### config.mk
export PLATFORM = ihp-sg13g2
export DESIGN_NAME = io_timer
export DESIGN_NICKNAME = d
export VERILOG_FILES = /design/src/rtl/io_timer.sv
export SDC_FILE = /design/constraint.sdc
export NUM_CORES = 1
export LEC_CHECK = 0
export BUFFER_PORTS_ARGS = -buffer_cell sg13g2_buf_2
export CELL_PAD_IN_SITES_DETAIL_PLACEMENT = 0
export CELL_PAD_IN_SITES_GLOBAL_PLACEMENT = 1
export CORE_MARGIN = 25
export CORE_UTILIZATION = 50
export DETAILED_ROUTE_END_ITERATION = 10
export GPL_ROUTABILITY_DRIVEN = 0
export PLACE_DENSITY_LB_ADDON = 0.1
export SLEW_MARGIN = 25
export SYNTH_ARGS = -nofsm -noshare
export SYNTH_HDL_FRONTEND = slang
export SYNTH_SLANG_ARGS = --single-unit
### constraint.sdc
create_clock -name clk -period 5.2 [get_ports clk]
set_clock_uncertainty 0.2 [all_clocks]
set_input_delay 0 -clock clk [delete_from_list [all_inputs] [get_ports clk]]
set_output_delay 0 -clock clk [all_outputs]
set_load 0.02 [all_outputs]
### src/rtl/io_timer.sv
// Machine timer on the 8-bit IO bus: 64-bit mtime with prescaler, 64-bit mtimecmp, level interrupt.
// Latency: read data registered, valid the cycle after io_en; writes land at the end of the access cycle.
// Backpressure: none; every access completes in one cycle with no wait states.
module io_timer #(
    parameter logic [7:0] BASE = 8'h40
) (
    input  logic        clk,
    input  logic        resetb,
    input  logic [7:0]  io_addr,
    input  logic        io_en,
    input  logic        io_we,
    input  logic [31:0] io_data_write,
    output logic [31:0] io_data_read,
    output logic        irq_mtimecmp
);

    localparam logic [2:0] OFF_MTIME_LO    = 3'd0;
    localparam logic [2:0] OFF_MTIME_HI    = 3'd1;
    localparam logic [2:0] OFF_MTIMECMP_LO = 3'd2;
    localparam logic [2:0] OFF_MTIMECMP_HI = 3'd3;
    localparam logic [2:0] OFF_CTRL        = 3'd4;

    logic [63:0] mtime_q, mtime_d;
    logic [63:0] mtimecmp_q, mtimecmp_d;
    logic        en_q, en_d;
    logic [7:0]  presc_q, presc_d;
    logic [7:0]  pcnt_q, pcnt_d;
    logic [31:0] shadow_q, shadow_d;
    logic [31:0] rdata_q, rdata_d;
    logic        irq_q, irq_d;

    logic        sel;
    logic        wr;
    logic        rd;
    logic [2:0]  off;
    logic        tick;
    logic [31:0] rd_val;

    // Byte-lane bits of the address carry no information for word registers.
    logic        addr_unused;
    assign addr_unused = ^io_addr[1:0];

    assign sel = io_en && (io_addr[7:5] == BASE[7:5]);
    assign off = io_addr[4:2];
    assign wr  = sel && io_we;
    assign rd  = sel && !io_we;

    // A tick fires on the cycle the prescaler count reaches PRESC.
    assign tick = en_q && (pcnt_q == presc_q);

    // Read mux over the register map; holes in the window read as zero.
    always_comb begin
        rd_val = 32'h0;
        case (off)
            OFF_MTIME_LO:    rd_val = mtime_q[31:0];
            OFF_MTIME_HI:    rd_val = shadow_q;
            OFF_MTIMECMP_LO: rd_val = mtimecmp_q[31:0];
            OFF_MTIMECMP_HI: rd_val = mtimecmp_q[63:32];
            OFF_CTRL:        rd_val = {16'h0, presc_q, 7'h0, en_q};
            default:         rd_val = 32'h0;
        endcase
    end

    // Next-state for counter, prescaler, bus writes, read shadow and interrupt.
    always_comb begin
        mtime_d    = mtime_q;
        mtimecmp_d = mtimecmp_q;
        en_d       = en_q;
        presc_d    = presc_q;
        pcnt_d     = 8'h0;
        shadow_d   = shadow_q;
        rdata_d    = rdata_q;
        irq_d      = (mtime_q >= mtimecmp_q);

        // Prescaler keeps counting even when software rewrites mtime.
        if (en_q) begin
            pcnt_d = tick ? 8'h0 : pcnt_q + 8'd1;
        end

        if (tick) begin
            mtime_d = mtime_q + 64'd1;
        end

        // A software write to one mtime half wins over that cycle's tick.
        if (wr) begin
            case (off)
                OFF_MTIME_LO:    mtime_d = {mtime_q[63:32], io_data_write};
                OFF_MTIME_HI:    mtime_d = {io_data_write, mtime_q[31:0]};
                OFF_MTIMECMP_LO: mtimecmp_d[31:0]  = io_data_write;
                OFF_MTIMECMP_HI: mtimecmp_d[63:32] = io_data_write;
                OFF_CTRL: begin
                    en_d    = io_data_write[0];
                    presc_d = io_data_write[15:8];
                    pcnt_d  = 8'h0;
                end
                default: ;
            endcase
        end

        // Reading LO snapshots HI so a LO/HI pair is coherent across a carry.
        if (rd) begin
            rdata_d = rd_val;
            if (off == OFF_MTIME_LO) begin
                shadow_d = mtime_q[63:32];
            end
        end else if (io_en && !io_we) begin
            rdata_d = 32'h0;
        end
    end

    // State registers with synchronous active-low reset.
    always_ff @(posedge clk) begin
        if (!resetb) begin
            mtime_q    <= 64'h0;
            mtimecmp_q <= 64'hFFFF_FFFF_FFFF_FFFF;
            en_q       <= 1'b1;
            presc_q    <= 8'h0;
            pcnt_q     <= 8'h0;
            shadow_q   <= 32'h0;
            rdata_q    <= 32'h0;
            irq_q      <= 1'b0;
        end else begin
            mtime_q    <= mtime_d;
            mtimecmp_q <= mtimecmp_d;
            en_q       <= en_d;
            presc_q    <= presc_d;
            pcnt_q     <= pcnt_d;
            shadow_q   <= shadow_d;
            rdata_q    <= rdata_d;
            irq_q      <= irq_d;
        end
    end

    assign io_data_read = rdata_q;
    assign irq_mtimecmp = irq_q;

endmodule

Yosys cells after proc, flatten, opt, wreduce, memory -nomap -nowiden
Cells that the tools add are included.
- flip-flop bits (word level): 210
- latch bits: 0
- bits in writable memories: 0
- ROM bits: 0
- input port bits: 44
- output and inout bits: 33
- word-level logic and storage cells: 43
- memories: 0
- add/subtract/negate cells: 2
- multiply operators: 0
- div/mod/pow operators: 0
- magnitude comparators: 1
- equality and inequality tests: 8
- shift operators: 0
- multiplexer cells: 10
- bitwise gates (word level): 0
- reductions and logical operators: 12
- operators by type and width (cell ; count):
    32-bit one-hot mux with 5 select lines ; 1
    64-bit two-way mux ; 2
    64-bit one-hot mux with 2 select lines ; 1
    64-bit by 1-bit adder with 64-bit output, second input constant ; 1
    64-bit >= comparator ; 1
    32-bit two-way mux ; 2
    8-bit two-way mux ; 4
    3-bit by 2-bit == test with 1-bit output, second input constant ; 3
    8-bit by 1-bit adder with 8-bit output, second input constant ; 1
    8-bit == test ; 1
    2-bit AND reduction ; 4
    1-bit logical AND ; 5
    2-bit inequality test, second input constant ; 2
    3-bit by 1-bit == test with 1-bit output, second input constant ; 1
    3-bit == test, second input constant ; 1
    3-bit zero test ; 1
    2-bit nonzero test ; 1
    1-bit zero test ; 1

Logic depth before layout (Yosys ltp)
Gate-level depths: netlist of run 1.
- word-level depth: 6
- mapped depth: 12
- depth with buffers taken out: 8

Worst setup path after synthesis of run 1
OpenSTA, ideal clock, no wires.
- path type: reg2reg
- from: register mtime_q[23]
- to: register mtime_q[57]
- library setup time: 0.126 ns
- arrival: 1.573 ns
- path slack: 3.301 ns
- cell stages (with the launch flop): 13
- buffers on the path: 4
- cells stage by stage: dfrbpq_1 > buf_2 > and3_1 > buf_1 > and3_1 > and3_1 > buf_1 > nand3_1 > buf_1 > nor4_2 > and4_1 > a22oi_1 > a21oi_1
- cells in the longest elaborated chain, start to end: 4
- RTL lines (what ; line ; text):
    start, declared ; 23 ; logic [63:0] mtime_q, mtime_d;
    start signal, assigned ; 123 ; mtime_q <= mtime_d;
    64-bit by 1-bit adder with 64-bit output * ; 81 ; mtime_d = mtime_q + 64'd1;
    64-bit two-way mux * ; 80 ; if (tick) begin
    64-bit one-hot mux with 2 select lines ; 86 ; case (off)
    64-bit two-way mux * ; 85 ; if (wr) begin
Mark *: on every way between the ends. The rest lies on a longest branch, timed or not.
A chain may end at the register's enable or synchronous reset.

Worst setup path in the final report of run 1
- from: input port io_en
- to: register shadow_q[15]
- cells in the longest elaborated chain, start to end: 3
- RTL lines (what ; line ; text):
    start, declared ; 10 ; input logic io_en,
    1-bit logical AND ; 43 ; assign sel = io_en && (io_addr[7:5] == BASE[7:5]);
    1-bit logical AND ; 46 ; assign rd = sel && !io_we;
    2-bit AND reduction (no line) ; -- ;
    end signal, assigned ; 128 ; shadow_q <= shadow_d;
    end, declared ; 28 ; logic [31:0] shadow_q, shadow_d;
Every way passes these cells.

==> results.ini, run 1 <==
[synth]
synthCells = 1614
ys_warn_count = 1
ys_ff_latch = 210
ys_seq_area_frac = 0.446
avgSynthCellArea_um2 = 14.3
synth_cell_types = 32
synth_area_um2 = 23100

[floorplanning]
start_util = 0.509
dieHeight_um = 265
die_width_um = 265
rows = 56
core_um2 = 45300
ioPinCount = 77
tap_cells = 0
die_area_um2 = 70200

[critical_path]
slowest_delay_ns = 0.82
start_kind = primary input
slowest_stage = nor4_1
cp_num_cells = 12
cp.buffers_inverters = 7
cp.arrival_ns = 2.85
critPathTopFamily = buffers and inverters
crit_path_end_kind = flop
crit_type = in2reg
path_cells = dlygate4sd3_1, buf_2, nand2_1, nor4_1, and2_1, buf_1, buf_1, buf_1, buf_1, buf_1, nand2b_1, a21oi_1
path_common_cell = buf_1
critPathRequiredTime_ns = 5.18
reg2reg_depth = 8
crit_fanout = 8

[grt]
grt_pass1_vias = 12000
grt-ovfl-total = 0
grtUsageTotal = 0.105
grt_max_degree = 9
antenna_found_initial = 1
grt_first_pass_wirelength_mm = 85.7

[route]
route.detailed.drc = 0
avgViaCountPerCell = 6.31
ant_nets = 0
wl_per_cell_um = 28.9
drtIter0Drc = 973
vias = 12300
wl_mm = 56.5
drtPass1Iterations = 5

[power]
peakVddDrop_v = 0.00461
p_sw_mw = 0.596
intPower_mw = 3.06
switching_share = 0.163
power_frac_seq = 0.583
p_leak_nw = 1260
pwr_density_cell_nw_per_um2 = 134
p_clk_frac = 0.374
p_comb_frac = 0.043

[layout]
final_cell_mix = nand2_1 (247), dfrbpq_1 (210), tiehi (210), buf_1 (140), a22oi_1 (122)
layout_commonest_cell = nand2_1
multi_input_area_um2 = 11300
fin_nets = 1997
regArea_um2 = 10300
fin_util = 0.602
n_fill_cell = 2464
syn_to_final_growth_pct = 18.1
antenna_cells = 0
layout.cells.non_filler = 1953
layout-drive-gt1-share = 0.0594

[timing]
tns_ns = 0
fanout_violations = 0
setup_viol = 0
hold_viol_final = 0
tightest_slew_ns = 1.08
grt_setup_unrepaired = no
finalCritPeriodShare = 0.553
maxSlewHeadroom = 0.568
period_needed_ns = 2.87
max_freq_mhz = 348
finalMaxSlewViolations = 0

[outcome]
outcome = completed

[clock_tree]
cts_tree = built
htreeDepth = 2
cts_made_buffers = 32
path_clk_slew_ns = 0.03
clock_sinks = 210
clock_path_buffers = 3
cts-root-buf = buf_8
clk_latency_ns = 0.31

[worst_hold_path]
min_path_type = in2reg
whs_path_depth = 4

[placement]
hpwl_mm = 43.7
io_buffer_count = 74
dpl.cell_count = 1871

[run]
maxCapViolCount = 0

-- synthesized netlist by cell type --
library cell	count	area share
and4_1	11	0.0069
mux2_1	8	0.0063
nor3_2	4	0.0028
nand4_1	36	0.017
or4_1	2	0.0013
nand2b_1	87	0.034
or2_1	15	0.0059
buf_4	1	0.00063
a21oi_1	101	0.040
dfrbpq_1	210	0.45
xnor2_1	27	0.017
nand3_1	105	0.041
a22oi_1	122	0.057
and3_1	16	0.0088
nor2b_1	52	0.020
a221oi_1	34	0.021
and2_1	25	0.0098
nand2_1	247	0.078
or3_1	2	0.0011
nor4_1	22	0.010
nor4_2	4	0.0038
o21ai_1	101	0.040
tiehi	1	0.00031
xor2_1	12	0.0075
buf_2	11	0.0043
nor3_1	29	0.011
inv_1	54	0.013
nor2_1	100	0.031
a21o_1	16	0.0088
mux4_1	3	0.0050
buf_1	154	0.048
nand3b_1	2	0.0011
-- worst min-delay path, cell delays in order --
cell	delay, ns
dlygate4sd3_1	0.36
buf_2	0.10
nand3_1	0.04
o21ai_1	0.04
-- area by class of cell --
cell class	count	area share
Sequential cell	210	0.377
Tie cell	210	0.0559
Inverter	54	0.0108
Clock buffer	34	0.0525
Timing Repair Buffer	262	0.0906
Multi-Input combinational cell	1183	0.413
-- state kept, by name, indices dropped and copies added (netlist names) --
| name | cells |
|---|---|
| en_q | 1 |
| io_data_read | 32 |
| irq_mtimecmp | 1 |
| mtime_q | 64 |
| mtimecmp_q | 64 |
| pcnt_q | 8 |
| presc_q | 8 |
| shadow_q | 32 |
-- metal layers --
metal	vias to the layer above	wire, um	global-route usage
Metal4	5	2370	0.00211
Metal3	379	25000	0.166
Metal1	6234	-	-
Metal2	5708	29000	0.260
Metal5	-	24	0
-- path summary, 6_finish.rpt --
check	start	end	slack (ns)
worst max register to register	presc_q[6]	mtime_q[33]	2.53
worst max-delay path	io_en	shadow_q[15]	2.33
worst min register to register	shadow_q[5]	shadow_q[5]	0.11
worst min-delay path	io_data_write[6]	mtime_q[38]	0.07
-- per-stage QoR --
step	cell area [um^2]	worst slack, ns	power (mW)	hold WS (ns)
2_1_floorplan	24600	3.30	2.23	-0.101
3_3_place_gp	25100	2.41	2.28	0.000535
3_5_place_dp	25100	2.38	2.28	0.000705
4_1_cts	27300	2.36	3.66	0.0417
5_1_grt	27300	2.15	3.73	0.0531
6_report	27300	2.33	3.65	0.0690
-- logic make-up (layout without fill, tap and decap cells) --
| group | Yosys count | count (layout) | synth area share |
|---|---|---|---|
| AND/OR/NAND/NOR | 759 | 759 | 0.285 |
| AO/OA/AOI/OAI | 374 | 374 | 0.167 |
| buffers and inverters | 220 | 350 | 0.0661 |
| flip-flops | 210 | 210 | 0.446 |
| XOR/XNOR | 39 | 39 | 0.0245 |
| multiplexers | 11 | 11 | 0.0112 |
| other | 1 | 210 | 0.000314 |
-- power groups by stage --
| stage | logic [mW] | clock network, mW | registers [mW] |
|---|---|---|---|
| floorplan | 0.0801 | 0 | 2.15 |
| global placement | 0.134 | 0 | 2.15 |
| detailed placement | 0.135 | 0 | 2.15 |
| CTS | 0.154 | 1.37 | 2.13 |
| global route | 0.173 | 1.43 | 2.13 |
| finish | 0.157 | 1.36 | 2.13 |
-- what timing repair did --
| action | CTS | global route |
|---|---|---|
| hold buffers | 48 | 0 |
| setup buffers | 0 | 0 |
| hold endpoints to repair | 158 | 0 |
| resized for setup | 0 | 0 |
No activity file was read; power rests on OpenSTA's default activity.
==> run 2: changes to the inputs <==
CORE_UTILIZATION = 44   (was 50)
clock period = 2.4 ns   (was 5.2 ns; I/O delays follow)
==> run 2 against run 1 <==
  * Sequential power up 120%
  * Critical path depth down 3
  * Worst hold slack worse by 0.051 ns
  * Core utilization down 7.1 points
  * Register-to-register slack worse by 2.3 ns
  * First-iteration DRC count down 23%
  * Wire length up 4.9%
  * Combinational power up 120%
  * Critical path type is now reg2reg
  * Highest routed layer is now Metal4
==> results.ini, run 2 (synthesized netlist as in run 1, its figures left out) <==
[worst_hold_path]
hold_start = io_addr[4]  ; was io_data_write[6]
min_to = io_data_read[12]  ; was mtime_q[38]
min_path_type = in2reg  ; unchanged
whs_path_depth = 5  ; was 4

[placement]
dpl-instance-area_um2 = 25400  ; was 25100 um^2
io_buffer_count = 74  ; unchanged
hpwl_mm = 45.6  ; was 43.7 mm

[timing]
hold_slack_ns = 0.0175  ; was 0.0690 ns
hold_viol_final = 0  ; unchanged
maxSlewHeadroom = 0.834  ; was 0.568
tightest_slew_ns = 0.417  ; was 1.08 ns
finalCritPeriodShare = 0.915
period_needed_ns = 2.20
finalMaxSlewViolations = 0  ; unchanged
max_freq_mhz = 455
setup_viol = 0  ; unchanged
tns_ns = 0  ; unchanged
fanout_violations = 0  ; unchanged
grt_setup_unrepaired = no  ; unchanged

[layout]
final_cell_mix = nand2_1 (247), dfrbpq_1 (210), tiehi (210), buf_1 (166), a22oi_1 (122)  ; was nand2_1 (247), dfrbpq_1 (210), tiehi (210), buf_1 (140), a22oi_1 (122)
antenna_cells = 0  ; unchanged
layout-drive-gt1-share = 0.0655  ; was 0.0594
syn_to_final_growth_pct = 19.1  ; was 18.1%
reg.largest.list = mtime_q x64, mtimecmp_q x64  ; unchanged
final_area_um2 = 27500  ; was 27300 um^2
fin_util = 0.531  ; was 0.602
layout_commonest_cell = nand2_1  ; unchanged
fin_nets = 2030  ; was 1997
n_fill_cell = 3030  ; was 2464

[floorplanning]
ioPinCount = 77  ; unchanged
rows = 60  ; was 56
dieHeight_um = 279  ; was 265 um
core_um2 = 51800  ; was 45300 um^2
die_area_um2 = 77900  ; was 70200 um^2
tap_cells = 0  ; unchanged
start_util = 0.446  ; was 0.509
die_width_um = 279  ; was 265 um

[critical_path]
crit_path_end_kind = flop  ; unchanged
crit_type = reg2reg  ; was in2reg
cp_num_cells = 9  ; was 12
path_common_cell = nand4_1  ; was buf_1
r2r_end = mtime_q[60]  ; was mtime_q[33]
cp.buffers_inverters = 1  ; was 7
slowest_delay_ns = 0.32  ; was 0.82 ns
critPathTopFamily = simple AND/OR/NAND/NOR gates  ; was buffers and inverters
reg2reg_depth = 9  ; was 8
path_cells = nand4_1, or2_1, nor3_1, nor2b_1, and4_1, buf_2, nand2_1, or4_1, nand4_1  ; was dlygate4sd3_1, buf_2, nand2_1, nor4_1, and2_1, buf_1, buf_1, buf_1, buf_1, buf_1, nand2b_1, a21oi_1
start_kind = flop  ; was primary input
critPathRequiredTime_ns = 2.39  ; was 5.18 ns
crit_fanout = 7  ; was 8
slowest_stage = and4_1  ; was nor4_1
timing.rr.start = mtime_q[30]  ; was presc_q[6]
cp.arrival_ns = 2.19  ; was 2.85 ns
ff2ff_setup_slack_ns = 0.20  ; was 2.53 ns

[clock_tree]
clock_path_buffers = 3  ; unchanged
cts-root-buf = buf_8  ; unchanged
clk_latency_ns = 0.32  ; was 0.31 ns
htreeDepth = 2  ; unchanged
clock_sinks = 210  ; unchanged
cts_made_buffers = 32  ; unchanged
path_clk_slew_ns = 0.03  ; about the same
cts_tree = built  ; unchanged

[run]
maxCapViolCount = 0  ; unchanged

[route]
drtIter0Drc = 745  ; was 973
avgViaCountPerCell = 6.24  ; was 6.31
drtPass1Iterations = 5  ; unchanged
wl_metal2_mm = 31.1  ; was 29.0 mm
vias = 12400  ; was 12300
wl_mm = 59.2  ; was 56.5 mm
route.detailed.drc = 0  ; unchanged
metal4_wirelength_mm = 1.77  ; was 2.37 mm
ant_nets = 0  ; unchanged
wl_metal3_mm = 26.4  ; was 25.0 mm
wl_per_cell_um = 29.8  ; was 28.9 um

[power]
peakVddDrop_v = 0.00922  ; was 0.00461 V
switching_share = 0.167  ; was 0.163
p_sw_mw = 1.33  ; was 0.596 mW
p_clk_frac = 0.376  ; was 0.374
p_comb_frac = 0.044  ; was 0.043
power_frac_seq = 0.580  ; was 0.583
intPower_mw = 6.62  ; was 3.06 mW
p_leak_nw = 1640  ; was 1260 nW
report.power.total_mw = 7.95  ; was 3.65 mW
pwr_density_cell_nw_per_um2 = 289  ; was 134 nW/um^2

[grt]
grt_pass1_vias = 12200  ; was 12000
antenna_found_initial = 0  ; was 1
grt-ovfl-total = 0  ; unchanged
grt_first_pass_wirelength_mm = 88.6  ; was 85.7 mm
grt_max_degree = 9  ; unchanged
grtUsageTotal = 0.0984  ; was 0.105

[outcome]
outcome = completed  ; unchanged

-- run 2: final cells by class --
class                           instances  area (um^2)  area share
Inverter                               54          294      0.0107
Clock buffer                           34         1430      0.0521
Sequential cell                       210        10300       0.374
Timing Repair Buffer                  295         2690      0.0977
Tie cell                              210         1520      0.0554
Multi-Input combinational cell       1183        11300       0.410
-- run 2: worst max-delay path by stage --
stage / from / endpoint / slack (ns)
floorplan: mtime_q[23] / mtime_q[57] / 0.50
global placement: presc_q[6] / mtime_q[52] / 0.24
detailed placement: presc_q[6] / mtime_q[52] / 0.19
CTS: presc_q[6] / mtime_q[52] / 0.18
global route: mtime_q[30] / mtime_q[57] / 0.03
finish: mtime_q[30] / mtime_q[60] / 0.20
-- run 2: through the flow --
| stage | cells | setup slack (ns) |
|---|---|---|
| floorplan | 1823 | 0.501 |
| global placement | 1909 | 0.236 |
| detailed placement | 1909 | 0.193 |
| CTS | 1984 | 0.180 |
| global route | 1986 | 0.0343 |
| finish | 1986 | 0.203 |
-- run 2: power by group through the flow --
stage                     sequential (mW)  clock, mW  combinational, mW
after global routing                 4.61       3.13              0.387
after floorplan                      4.65          0              0.173
final                                4.62       2.99              0.350
after detailed placement             4.65          0              0.305
after CTS                            4.61       3.01              0.345
after global placement               4.65          0              0.305
-- run 2: per-layer routing --
layer | GRT usage | share of wire | vias to the layer above
Metal1 | - | - | 6309
Metal2 | 0.244 | 0.53 | 5801
Metal3 | 0.158 | 0.44 | 279
Metal4 | 0.000388 | 0.030 | 0
Metal5 | 0 | 0 | -
-- run 2: repair_timing --
| action | CTS | global route |
|---|---|---|
| endpoints found under the setup margin | 0 | 2 |
| gates resized for setup | 0 | 0 |
| endpoints found under the hold margin | 141 | 0 |
| hold buffers | 41 | 0 |
| setup buffers | 0 | 2 |
-- run 2: worst register-to-register path, stage by stage (launching register included) --
cell      delay, ns
dfrbpq_1       0.26
nand4_1        0.21
or2_1          0.21
nor3_1         0.23
nor2b_1        0.20
and4_1         0.32
buf_2          0.15
nand2_1        0.08
or4_1          0.18
nand4_1        0.05
